File: config.mk
export PLATFORM = asap7
export DESIGN_NAME = pwm_fade_ctrl_flat
export DESIGN_NICKNAME = d
export VERILOG_FILES = /design/src/rtl/pwm_fade_ctrl_if.sv /design/src/rtl/pwm_fade_ctrl.sv /design/src/flat_wrapper.sv
export SDC_FILE = /design/constraint.sdc
export NUM_CORES = 1
export LEC_CHECK = 0
export ABC_CLOCK_PERIOD_IN_PS = 670
export BUFFER_PORTS_ARGS = -buffer_cell BUFx3_ASAP7_75t_R
export CORE_ASPECT_RATIO = 1.75
export CORE_MARGIN = 1
export CORE_UTILIZATION = 25
export CORNER = BC
export CTS_BUF_LIST = BUFx4_ASAP7_75t_R
export CTS_CLUSTER_SIZE = 16
export DETAILED_ROUTE_END_ITERATION = 12
export GPL_TIMING_DRIVEN = 0
export PLACE_DENSITY = 0.44
export SLEW_MARGIN = 5
export SYNTH_ARGS = -nofsm -noshare
export SYNTH_HDL_FRONTEND = slang
export SYNTH_SLANG_ARGS = --single-unit
File: constraint.sdc
# times in ps, capacitances in fF
create_clock -name clk -period 670 [get_ports clk]
set_input_delay 100.5 -clock clk [delete_from_list [all_inputs] [get_ports clk]]
set_output_delay 100.5 -clock clk [all_outputs]
set_load 1 [all_outputs]
File: src/rtl/pwm_fade_ctrl_if.sv
// Avalon-MM slave port of the PWM fade controller.
// A write or read is a single-cycle strobe. There is no waitrequest, so every strobe is
// accepted on the clk edge where it is high. readdata is valid on the clk after a read
// and holds its value between reads.
interface pwm_fade_ctrl_if;
  logic [1:0]  address;
  logic        write;
  logic [31:0] writedata;
  logic        read;
  logic [31:0] readdata;

  modport master (output address, output write, output writedata, output read, input readdata);
  modport slave  (input address, input write, input writedata, input read, output readdata);
endinterface

File: src/rtl/pwm_fade_ctrl.sv
// Duty-ramp sequencer in front of one PWM_core. It mirrors the core's frame counter and
// updates the core's period and pulse width only on frame ticks.
module pwm_fade_ctrl (
  input  logic                  clk,
  input  logic                  reset,
  pwm_fade_ctrl_if.slave        bus,
  output logic [8:0]            period_out,
  output logic [7:0]            pulse_width_out,
  output logic [3:0]            byteenable_out,
  output logic                  busy,
  output logic                  irq,
  output logic [1:0]            fsm_state
);

  localparam logic [1:0] ST_IDLE = 2'd0;
  localparam logic [1:0] ST_WAIT = 2'd1;
  localparam logic [1:0] ST_STEP = 2'd2;

  logic [1:0]  state;
  logic        loop_en;
  logic        irq_en;
  logic [8:0]  period_reg;
  logic [7:0]  target;
  logic [7:0]  step_reg;
  logic [15:0] dwell_reg;
  logic [7:0]  duty;
  logic        done;
  logic [7:0]  dest;
  logic        dest_zero;
  logic [15:0] dwell_cnt;
  logic [7:0]  frame_cnt;
  logic [31:0] readdata_q;

  logic        wr_ctrl;
  logic        start_p;
  logic        abort_p;
  logic        clr_done;
  logic        step_fire;
  logic        set_done;
  logic [7:0]  eff_period;
  logic        frame_tick;
  logic [8:0]  step_s;
  logic [8:0]  up_sum;
  logic [8:0]  down_diff;
  logic [7:0]  new_duty;
  logic [15:0] dwell_load;

  assign wr_ctrl  = bus.write && (bus.address == 2'd0);
  assign abort_p  = wr_ctrl && bus.writedata[2];
  assign start_p  = wr_ctrl && bus.writedata[0] && !bus.writedata[2];
  assign clr_done = bus.write && (bus.address == 2'd3) && bus.writedata[9];

  assign busy      = (state != ST_IDLE);
  assign irq       = done & irq_en;
  assign fsm_state = state;

  // The core counter is only 8 bits wide, so the programmed period is clamped to 1..255.
  always_comb begin
    if (period_reg == 9'd0)
      eff_period = 8'd1;
    else if (period_reg > 9'd255)
      eff_period = 8'd255;
    else
      eff_period = period_reg[7:0];
  end

  assign frame_tick = (frame_cnt == eff_period);

  assign step_s     = (step_reg == 8'd0) ? 9'd1 : {1'b0, step_reg};
  assign up_sum     = {1'b0, duty} + step_s;
  assign down_diff  = {1'b0, duty} - step_s;
  assign dwell_load = (dwell_reg == 16'd0) ? 16'd1 : dwell_reg;

  // The next duty value saturates at dest in either direction and never wraps.
  always_comb begin
    new_duty = duty;
    if (duty < dest) begin
      if (up_sum >= {1'b0, dest})
        new_duty = dest;
      else
        new_duty = up_sum[7:0];
    end else if (duty > dest) begin
      if (step_s >= ({1'b0, duty} - {1'b0, dest}))
        new_duty = dest;
      else
        new_duty = down_diff[7:0];
    end
  end

  assign step_fire = (state == ST_STEP) && !abort_p && !start_p;
  assign set_done  = step_fire && (new_duty == dest) && !loop_en;

  // Register file
  always_ff @(posedge clk or negedge reset) begin
    if (!reset) begin
      loop_en    <= 1'b0;
      irq_en     <= 1'b0;
      period_reg <= 9'd255;
      target     <= 8'd0;
      step_reg   <= 8'd0;
      dwell_reg  <= 16'd0;
    end else if (bus.write) begin
      case (bus.address)
        2'd0: begin
          loop_en <= bus.writedata[1];
          irq_en  <= bus.writedata[3];
        end
        2'd1: period_reg <= bus.writedata[8:0];
        2'd2: begin
          target    <= bus.writedata[7:0];
          step_reg  <= bus.writedata[15:8];
          dwell_reg <= bus.writedata[31:16];
        end
        default: ;
      endcase
    end
  end

  always_ff @(posedge clk or negedge reset) begin
    if (!reset) begin
      readdata_q <= 32'd0;
    end else if (bus.read) begin
      case (bus.address)
        2'd0:    readdata_q <= {28'd0, irq_en, 1'b0, loop_en, 1'b0};
        2'd1:    readdata_q <= {23'd0, period_reg};
        2'd2:    readdata_q <= {dwell_reg, step_reg, target};
        default: readdata_q <= {22'd0, done, busy, duty};
      endcase
    end
  end

  assign bus.readdata = readdata_q;

  // Sequencer; abort beats start, and both beat whatever the FSM would do this clk.
  always_ff @(posedge clk or negedge reset) begin
    if (!reset) begin
      state     <= ST_IDLE;
      duty      <= 8'd0;
      dest      <= 8'd0;
      dest_zero <= 1'b0;
      dwell_cnt <= 16'd0;
    end else if (abort_p) begin
      state <= ST_IDLE;
    end else if (start_p) begin
      state     <= ST_WAIT;
      dwell_cnt <= dwell_load;
      dest      <= target;
      dest_zero <= 1'b0;
    end else begin
      case (state)
        ST_WAIT: begin
          if (frame_tick) begin
            dwell_cnt <= dwell_cnt - 16'd1;
            if (dwell_cnt <= 16'd1)
              state <= ST_STEP;
          end
        end
        ST_STEP: begin
          duty <= new_duty;
          if (new_duty != dest) begin
            state     <= ST_WAIT;
            dwell_cnt <= dwell_load;
          end else if (loop_en) begin
            dest      <= dest_zero ? target : 8'd0;
            dest_zero <= !dest_zero;
            state     <= ST_WAIT;
            dwell_cnt <= dwell_load;
          end else begin
            state <= ST_IDLE;
          end
        end
        ST_IDLE: ;
        default: state <= ST_IDLE;
      endcase
    end
  end

  always_ff @(posedge clk or negedge reset) begin
    if (!reset)
      done <= 1'b0;
    else if (set_done)
      done <= 1'b1;
    else if (clr_done)
      done <= 1'b0;
  end

  // Frame mirror and shadow outputs: the core only ever sees whole frames.
  always_ff @(posedge clk or negedge reset) begin
    if (!reset) begin
      frame_cnt       <= 8'd1;
      period_out      <= 9'd0;
      pulse_width_out <= 8'd0;
      byteenable_out  <= 4'b0000;
    end else begin
      byteenable_out <= 4'b0001;
      if (frame_tick) begin
        frame_cnt       <= 8'd1;
        period_out      <= {1'b0, eff_period};
        pulse_width_out <= duty;
      end else begin
        frame_cnt <= frame_cnt + 8'd1;
      end
    end
  end

endmodule

File: src/flat_wrapper.sv
// flat-port wrapper written by rule: the top's interface ports become plain ports
module pwm_fade_ctrl_flat 
  (clk, reset, period_out, pulse_width_out, byteenable_out, busy, irq, fsm_state, bus_address, bus_write, bus_writedata, bus_read, bus_readdata);
  pwm_fade_ctrl_if bus_i ();
  input  logic clk;
  input  logic reset;
  output logic [8:0] period_out;
  output logic [7:0] pulse_width_out;
  output logic [3:0] byteenable_out;
  output logic busy;
  output logic irq;
  output logic [1:0] fsm_state;
  input wire logic [$bits(bus_i.address)-1:0] bus_address;
  input wire logic [$bits(bus_i.write)-1:0] bus_write;
  input wire logic [$bits(bus_i.writedata)-1:0] bus_writedata;
  input wire logic [$bits(bus_i.read)-1:0] bus_read;
  output wire logic [$bits(bus_i.readdata)-1:0] bus_readdata;
  assign bus_i.address = bus_address;
  assign bus_i.write = bus_write;
  assign bus_i.writedata = bus_writedata;
  assign bus_i.read = bus_read;
  assign bus_readdata = bus_i.readdata;
  pwm_fade_ctrl u_core (.clk(clk), .reset(reset), .bus(bus_i), .period_out(period_out), .pulse_width_out(pulse_width_out), .byteenable_out(byteenable_out), .busy(busy), .irq(irq), .fsm_state(fsm_state));
endmodule
==> metrics.csv, run 1 <==
stage,metric,value,unit
global_routing,grt_usage,0.0770,
timing,drv_slew,0,
pwr,pwr-share-clk,0.191,
floorplanning,die_x,19.9,um
timing,finalWorstSetupSlack,45.3,ps
synthesis,synthArstFlopShare,1.00,
timing,finalCritPeriodShare,0.932,
route,detail_route.first_pass.iterations,4,
cts,cts_hold_buf,0,
hold_path,hold_path_end,u_core.bus.readdata[18],
placement,place_ws,57.8,ps
cts,cts_buffers,17,
critical_path,crit_path_start_kind,register,
synthesis,avgSynthCellArea,0.138,sq um
synthesis,syn_inst,1013,
floorplanning,rows,115,
hold_path,hold_depth,1,
route,drt_iter0_drc,224,
layout,fin_area,164,sq um
pwr,p_leak,90.2,nW
run_status,status,"finished, final reports clean",
cts,cts_resized,0,
floorplanning,io_pins,95,
route,wl,4.17,mm
timing,max_freq,1600,MHz
cts,clock_path_buffers,2,
route,vias_per_cell,6.95,
critical_path,r2r_setup_slack,45,ps
cts,clock_sink_count,136,
placement,port_buffers,89,
route,wl_m3,2.37,mm
cts,clock_latency,59,ps
critical_path,critPathMaxFanout,10,
synthesis,ys_seq_area_frac,0.368,
critical_path,reg2reg_to,u_core.dest[5],
critical_path,worstPathArrival,668,ps
global_routing,grt_pass1_vias,9738,
placement,place_area,162,sq um
pwr,p_seq_frac,0.357,
timing,tightest_slew,123,ps
critical_path,rr_startpoint,u_core.step_reg[4],
layout,num-nets-final,1310,
timing,period_minus_slack,625,ps
pwr,vdd_drop_max,0.00147,V
critical_path,r2r_cells,23,
route,wl_per_cell,2.77,um
synthesis,syn_area,140,sq um
route,detail-route-antenna-nets,0,
pwr,swShare,0.403,
placement,placed_cells,1474,
synthesis,ys_types,47,
route,wl_m2,1.45,mm
layout,layout_commonest_cell,TIEHIx1,
layout,final_cell_mix,"137 x TIEHIx1, 136 x DFFASRHQNx1, 113 x INVx1",
hold_path,hold_start,u_core.bus.readdata[18],
global_routing,grt_pass1_wl,6.09,mm
layout,layout-drive-gt1-share,0.343,
cts,cts_tree,built,
layout,largest_register_ffs,32,
route,wl_m4,188,um
synthesis,synth_warnings,1,
floorplanning,die_h,33.3,um
placement,post-dp-hpwl,3.29,mm
timing,fin_skew,4.74,ps
layout,fin_cells,1506,
synthesis,yosys_most_used_dff,DFFASRHQNx1,
route,via_count,10500,
layout,antenna_cells,0,
timing,tns,0,ps
floorplanning,die_area,662,sq um
flow_run,cap_violations,0,
timing,hold-worst-slack,38.9,ps
route,drc,0,
pwr,combPwrFrac,0.452,
critical_path,critPathKind,register to register,
global_routing,grt_max_degree,46,
floorplanning,start_util,0.253,
pwr,switchingPower,0.412,mW
placement,place.gp.congestion,0.582,
cts,clockRootBuffer,BUFx4,
cts,cts_setup_buffers,0,
global_routing,overflow,0,
pwr,intPower,0.611,mW
timing,rsz0062_at_grt,no,
timing,finalSetupViolCount,0,
critical_path,critical_path_required,713,ps
synthesis,ys_ff_latch,136,
cts,clk_pin_slew,20,ps
layout,area_growth,17.4,%
timing,hold_viol_final,0,
timing,maxSlewHeadroom,0.615,
floorplanning,coreArea,553,sq um
pwr,powerDensity,6220,mW/mm^2
critical_path,end_kind,register,
hold_path,hp-class,register to register,
cts,htree_levels,4,
## worst max path at each step
stage | endpoint | cells after the start | start | slack, ps
4_1_cts | u_core.dest[5] | 23 | u_core.step_reg[4] | 51
6_report | u_core.dest[5] | 23 | u_core.step_reg[4] | 45
3_5_place_dp | u_core.dest[4] | 23 | u_core.step_reg[4] | 58
2_1_floorplan | u_core.dest[6] | 23 | u_core.step_reg[4] | 132
3_3_place_gp | u_core.dest[5] | 23 | u_core.step_reg[4] | 57
5_1_grt | u_core.dest[4] | 23 | u_core.step_reg[4] | 28
## metrics by stage
step            util  power (mW)
6_report       0.297        1.02
3_5_place_dp   0.292       0.837
5_1_grt        0.297        1.06
2_1_floorplan      -       0.730
3_3_place_gp   0.290       0.834
4_1_cts        0.297        1.03
## layout make-up
| type | instances | area [sq um] |
|---|---|---|
| Buffer | 78 | 6.63 |
| Clock buffer | 17 | 1.74 |
| Clock inverter | 15 | 1.08 |
| Fill cell | 2654 | 389 |
| Inverter | 118 | 5.28 |
| Multi-Input combinational cell | 679 | 76.5 |
| Sequential cell | 136 | 51.6 |
| Tap cell | 230 | 6.71 |
| Tie cell | 141 | 6.17 |
| Timing Repair Buffer | 92 | 8.75 |
## Yosys cell counts, types with 2 or more instances
master	instances	share of area
AO32x1	2	0.0017
NOR3x1	2	0.0023
FAx1	9	0.013
AO22x1	5	0.0047
OA21x2	44	0.032
BUFx4f	3	0.0025
NAND2x1	40	0.025
INVx1	113	0.035
AOI211x1	17	0.021
OR3x2	3	0.0022
OA211x2	34	0.028
AO221x1	16	0.017
BUFx6f	7	0.0073
NOR2x1	61	0.038
MAJx2	16	0.015
BUFx2	59	0.031
OA31x2	17	0.027
AND2x2	44	0.027
XNOR2x2	29	0.033
OAI21x1	17	0.014
AOI22x1	3	0.0031
AO31x2	4	0.0067
XOR2x2	10	0.011
OR3x1	21	0.013
AND3x1	66	0.041
BUFx3	8	0.0050
NAND3x1	3	0.0034
OR2x2	18	0.011
AND4x1	19	0.014
OAI22x1	37	0.039
AOI21x1	22	0.018
AND5x1	6	0.0050
OA22x2	5	0.0052
AO211x2	2	0.0033
INVx2	4	0.0017
OR4x1	9	0.0066
DFFASRHQNx1	136	0.37
AO21x1	93	0.058
## kinds of logic after synthesis
kind of cell / Yosys count / share of synthesized area
AND/OR/NAND/NOR: 294 / 0.192
adder cells (fa/ha/maj): 25 / 0.0281
buffers and inverters: 196 / 0.0851
AO/OA/AOI/OAI: 321 / 0.282
other: 2 / 0.000625
flip-flops: 136 / 0.368
XOR/XNOR: 39 / 0.0447
## power groups by stage
stage,clock network (mW),logic (mW),registers [mW]
final,0.195,0.462,0.365
after global routing,0.210,0.484,0.370
after CTS,0.202,0.465,0.366
after detailed placement,0,0.464,0.373
after global placement,0,0.461,0.374
after floorplan,0,0.369,0.361
## layer usage
metal	GRT usage	up-vias	part of all wire
M1	-	3867	-
M3	0.180	404	0.57
M7	0	-	0
M2	0.149	6107	0.35
M4	0.0158	89	0.045
M6	0	0	0
M5	0.0254	0	0.037
## critical path, cell delays in order, from the launching register on
cell	delay, ps
DFFASRHQNx1	53
BUFx2	30
AND4x1	29
AO21x1	28
AND2x2	23
FAx1	20
INVx1	16
FAx1	85
INVx1	26
AO221x1	25
INVx1	7
AO211x2	18
AO221x1	19
AO22x1	21
BUFx3	21
NAND2x2	25
OR4x1	19
NAND2x1	7
OR3x2	27
OR3x1	26
BUFx6f	19
BUFx12f	17
OA211x2	23
AOI211x1	11
(Power assumes the default switching activity.)
==> inputs of run 2 (changes only) <==
ABC_AREA = 1   (was default)
==> run 2 against run 1 <==
  * Synthesized cell count rose by 13%
  * Maximum frequency down 0.37%
  * Hold slack better by 1.4 ps
  * Via count grew 0.72%
  * Area after synthesis up 3.7%
  * Global-route usage about the same
  * Critical path type unchanged
  * Critical endpoint is now u_core.dest_zero
  * Largest cell class unchanged
  * Largest power group unchanged
==> metrics.csv, run 2 <==
stage,metric,value,unit
floorplanning,die_area,685,sq um
layout,antenna_cells,0,
global_routing,grt_pass1_wl,6.18,mm
timing,hold-worst-slack,40.3,ps
layout,fin_cells,1639,
hold_path,hold_start,u_core.bus.readdata[3],
critical_path,slowest_stage,DFFASRHQNx1,
hold_path,hold_path_end,u_core.bus.readdata[3],
route,via_count,10500,
timing,finalCritPeriodShare,0.936,
floorplanning,die_h,33.9,um
timing,hold_viol_final,0,
cts,cts_hold_buf,0,
layout,largest_register_ffs,32,
synthesis,synth_comb_area_leader,simple AND/OR/NAND/NOR gates,
synthesis,synth_warnings,1,
placement,post-dp-hpwl,3.56,mm
synthesis,synthArstFlopShare,1.00,
route,wl_m4,190,um
pwr,p_leak,89.3,nW
route,wl_per_cell,2.63,um
floorplanning,coreArea,573,sq um
synthesis,synth_compound_area_frac,0.233,
critical_path,worstPathArrival,671,ps
floorplanning,start_util,0.253,
synthesis,avgSynthCellArea,0.127,sq um
route,detail_route.first_pass.iterations,4,
cts,cts_setup_buffers,0,
critical_path,critPathMaxFanout,10,
critical_path,rr_startpoint,u_core.step_reg[4],
hold_path,hp-class,register to register,
synthesis,synth.most_common_cell,INVx1,
cts,clk_pin_slew,19,ps
timing,rsz0062_at_grt,no,
critical_path,cpMostUsedCell,OAI21x1,
route,wl_m3,2.68,mm
critical_path,r2r_setup_slack,43,ps
layout,final_cell_mix,"193 x INVx1, 137 x TIEHIx1, 136 x DFFASRHQNx1",
layout,seq_area,51.6,sq um
pwr,powerDensity,6700,mW/mm^2
global_routing,grt_pass1_vias,9977,
synthesis,synth_xor_area_frac,0.0477,
route,vias_per_cell,6.43,
timing,tns,0,ps
layout,fin_util,0.296,
synthesis,syn_inst,1143,
layout,fin_area,169,sq um
global_routing,overflow,0,
pwr,vdd_drop_max,0.00133,V
cts,clock_sink_count,136,
run_status,status,"finished, final reports clean",
synthesis,ys_types,44,
floorplanning,rows,117,
cts,cts_buffers,17,
cts,htree_levels,4,
placement,place.gp.congestion,0.584,
floorplanning,die_x,20.2,um
placement,port_buffers,89,
cts,cts_resized,0,
synthesis,yosys_most_used_dff,DFFASRHQNx1,
critical_path,cp_slowest_stage_delay,55,ps
synthesis,ys_top_cells_by_count,"193 x INVx1, 136 x DFFASRHQNx1, 122 x NOR2x1",
cts,clockRootBuffer,BUFx4,
synthesis,syn_area,145,sq um
timing,finalSetupViolCount,0,
critical_path,critical_path_required,714,ps
critical_path,reg2reg_to,u_core.dest_zero,
cts,clock_latency,60,ps
layout,layout_commonest_cell,INVx1,
synthesis,ys_ff_latch,136,
layout,layout-drive-gt1-share,0.226,
flow_run,cap_violations,0,
critical_path,crit_path_start_kind,register,
timing,fin_skew,5.85,ps
synthesis,synthSimpleGateAreaFrac,0.250,
timing,drv_slew,0,
timing,tightest_slew,123,ps
route,detail-route-antenna-nets,0,
global_routing,grt_max_degree,48,
route,wl,4.31,mm
placement,place_area,167,sq um
layout,area_growth,16.7,%
layout,multi_input_area,79.4,sq um
synthesis,yosys.area.top_type,DFFASRHQNx1,
critical_path,end_kind,register,
route,wl_m2,1.33,mm
cts,cts_tree,built,
timing,maxSlewHeadroom,0.617,
critical_path,critPathKind,register to register,
timing,max_freq,1590,MHz
critical_path,crit_start,u_core.step_reg[4],
cts,clock_path_buffers,2,
route,drc,0,
timing,period_minus_slack,627,ps
critical_path,r2r_cells,28,
synthesis,yosys-top-cells-area,"DFFASRHQNx1 35%, NOR2x1 7.3%, AO21x1 6.9%",
layout,nFillCells,2802,
floorplanning,io_pins,95,
hold_path,hold_depth,1,
synthesis,synthAdderAreaFrac,0.0163,
placement,placed_cells,1607,
layout,num-nets-final,1439,
global_routing,grt_usage,0.0768,
synthesis,synth_top_area_frac,0.355,
route,drt_iter0_drc,134,
synthesis,ys_seq_area_frac,0.355,
run 2: cell types whose count changed in the layout (fill, tap and decap cells not counted), sizes merged, moves of 31 or more:
cell   previous run  this run
OA211            34         2
AOI21            22        69
NOR2             62       149
INV             133       219
OAI22            37         6
OAI21            17        64
NAND2            41       111
run 2: area by class of cell:
| class | count | area share |
|---|---|---|
| sequential | 136 | 0.304 |
| timing repair buffer | 91 | 0.0497 |
| multi-input combinational | 742 | 0.468 |
| inverter | 205 | 0.0549 |
| tie | 141 | 0.0364 |
| tap | 234 | 0.0403 |
| clock buffer | 18 | 0.0108 |
| clock inverter | 14 | 0.00611 |
| buffer | 58 | 0.0291 |
run 2: power breakdown:
| group | leakage (nW) | switching [mW] | internal, mW |
|---|---|---|---|
| clock network | 2.07 | 0.125 | 0.0740 |
| logic | 72.1 | 0.323 | 0.247 |
| registers | 15.1 | 0.0497 | 0.316 |
run 2: how the worst max path moves through the flow:
stage / endpoint / slack [ps]
after CTS: u_core.dest_zero / 45
after detailed placement: u_core.dest_zero / 49
final: u_core.dest_zero / 43
after global placement: u_core.dest_zero / 50
after global routing: u_core.dest_zero / 22
after floorplan: u_core.dest_zero / 135
run 2: cell families (layout without fill, tap and decap cells):
group	after synthesis	count (layout)
adders and majority gates	13	13
AOI/OAI and AO/OA	313	313
buffers and inverters	263	386
other	2	141
and+or+nand+nor	373	373
DFF	136	136
xor gates and xnor gates	43	43
run 2: through the flow:
step	total power, mW	worst slack, ps
2_1_floorplan	0.842	135
3_3_place_gp	0.941	50.1
3_5_place_dp	0.944	49.2
4_1_cts	1.14	44.7
5_1_grt	1.18	22.4
6_report	1.14	42.9
run 2: critical path, delay by kind of cell (launching register included):
family                     cells  cell delay, ps
DFF                            1              55
buffers and inverters          6             143
AOI/OAI and AO/OA             10             183
and+or+nand+nor                9             117
xor gates and xnor gates       1              27
adders and majority gates      2              70
run 2: metal layers:
| metal | GRT usage | share of wire |
|---|---|---|
| M5 | 0.0196 | 0.025 |
| M7 | 0 | 0 |
| M3 | 0.200 | 0.62 |
| M2 | 0.131 | 0.31 |
| M4 | 0.0136 | 0.044 |
| M6 | 0 | 0 |
==> inputs of run 3 (changes only) <==
MAX_ROUTING_LAYER = M5   (was default)
==> run 3 against run 2 <==
  * Clock skew is 1.3 ps lower
  * Clock power hardly changed
  * Maximum frequency rose by 0.37%
  * Clock-buffer cell count unchanged
  * Critical path depth stayed put
  * Global-route usage up 2.3 points
  * Register-to-register slack better by 2 ps
  * Largest power group unchanged
==> metrics.csv, run 3 (synthesis gave the netlist of run 2 again) <==
stage,metric,value,unit
cts,htree_levels,4,
floorplanning,rows,117,
global_routing,grt_pass1_vias,9971,
cts,clock_latency,59,ps
cts,cts_tree,built,
critical_path,cp_slowest_stage_delay,54,ps
critical_path,crit_path_start_kind,register,
layout,final_cell_mix,"193 x INVx1, 137 x TIEHIx1, 136 x DFFASRHQNx1",
route,detail_route.first_pass.iterations,3,
cts,cts_resized,0,
layout,largest_register_ffs,32,
critical_path,worstPathArrival,669,ps
floorplanning,coreArea,573,sq um
placement,place.gp.congestion,0.653,
critical_path,critPathMaxFanout,10,
floorplanning,io_pins,95,
critical_path,critical_path_required,715,ps
placement,port_buffers,89,
timing,finalSetupViolCount,0,
critical_path,end_kind,register,
global_routing,overflow,0,
timing,tightest_slew,125,ps
pwr,vdd_drop_max,0.00132,V
route,drc,0,
critical_path,cpMostUsedCell,OAI21x1,
run_status,status,"finished, final reports clean",
timing,maxSlewHeadroom,0.609,
layout,area_growth,16.7,%
cts,clk_pin_slew,19,ps
route,wl_per_cell,2.62,um
layout,fin_cells,1639,
timing,tns,0,ps
layout,antenna_cells,0,
global_routing,grt_usage,0.100,
timing,finalCritPeriodShare,0.932,
flow_run,cap_violations,0,
timing,fin_skew,4.55,ps
cts,clock_sink_count,136,
pwr,p_leak,89.3,nW
critical_path,critPathKind,register to register,
global_routing,grt_pass1_wl,6.18,mm
hold_path,hp-class,register to register,
layout,num-nets-final,1439,
timing,max_freq,1600,MHz
floorplanning,die_x,20.2,um
global_routing,grt_max_degree,48,
cts,clockRootBuffer,BUFx4,
cts,clock_path_buffers,2,
critical_path,slowest_stage,DFFASRHQNx1,
placement,post-dp-hpwl,3.56,mm
floorplanning,start_util,0.253,
pwr,powerDensity,6700,mW/mm^2
route,drt_iter0_drc,146,
timing,drv_slew,0,
layout,layout-drive-gt1-share,0.226,
floorplanning,die_area,685,sq um
cts,cts_setup_buffers,0,
route,wl,4.30,mm
route,via_count,10500,
layout,layout_commonest_cell,INVx1,
timing,rsz0062_at_grt,no,
route,detail-route-antenna-nets,0,
timing,period_minus_slack,625,ps
placement,placed_cells,1607,
timing,hold_viol_final,0,
route,vias_per_cell,6.39,
floorplanning,die_h,33.9,um
cts,cts_hold_buf,0,
cts,cts_buffers,17,
## run 3: path summary, 6_finish.rpt
check                                       startpoint                       to  slack (ps)  depth (start not counted)
worst max-delay path                u_core.step_reg[4]         u_core.dest_zero          45                         28
worst min-delay path            u_core.bus.readdata[3]   u_core.bus.readdata[3]          41                          1
worst max register to register      u_core.step_reg[4]         u_core.dest_zero          45                         28
worst min register to register  u_core.bus.readdata[3]   u_core.bus.readdata[3]          41                          1
max in group asynchronous                        reset     u_core.period_reg[6]         505                          2
min in group asynchronous                        reset  u_core.bus.readdata[23]          51                          1
## run 3: power breakdown
part / leakage, nW / switching (mW) / total [mW] / internal, mW
logic: 72.1 / 0.324 / 0.570 / 0.247
registers: 15.1 / 0.0497 / 0.366 / 0.316
clock network: 2.07 / 0.125 / 0.199 / 0.0740
total: 89.3 / 0.498 / 1.14 / 0.637
## run 3: metal layers
metal	global-route usage	up-vias	routed length, um
M5	0.0196	0	109
M3	0.199	377	2670
M1	-	4001	-
M2	0.134	6032	1370
M7	-	-	0
M6	-	0	0
M4	0.0109	62	152
## run 3: cell type report
cell class                 instances  area [sq um]
fill                            2802           404
multi-input combinational        742          79.4
sequential                       136          51.6
inverter                         205          9.30
timing repair buffer              91          8.43
tap                              234          6.82
tie                              141          6.17
buffer                            58          4.93
clock buffer                      18          1.84
clock inverter                    14          1.04
## run 3: through the flow
step | util | worst slack (ps) | hold slack [ps] | total power, mW | instance area, sq um
floorplan | - | 135 | 37.9 | 0.842 | 151
global placement | 0.290 | 49.9 | 40.8 | 0.941 | 166
detailed placement | 0.291 | 48.9 | 40.6 | 0.944 | 167
CTS | 0.296 | 44.4 | 41.0 | 1.14 | 169
global route | 0.296 | 22.4 | 42.0 | 1.18 | 169
finish | 0.296 | 45.3 | 40.5 | 1.14 | 169
## run 3: critical path: cells and delay by family, from the launching register on
kind	cells	cell delay, ps
compound gates	10	183
buf+inv	6	143
simple gates	9	116
fa+ha+maj	2	71
flops	1	54
xor+xnor	1	27
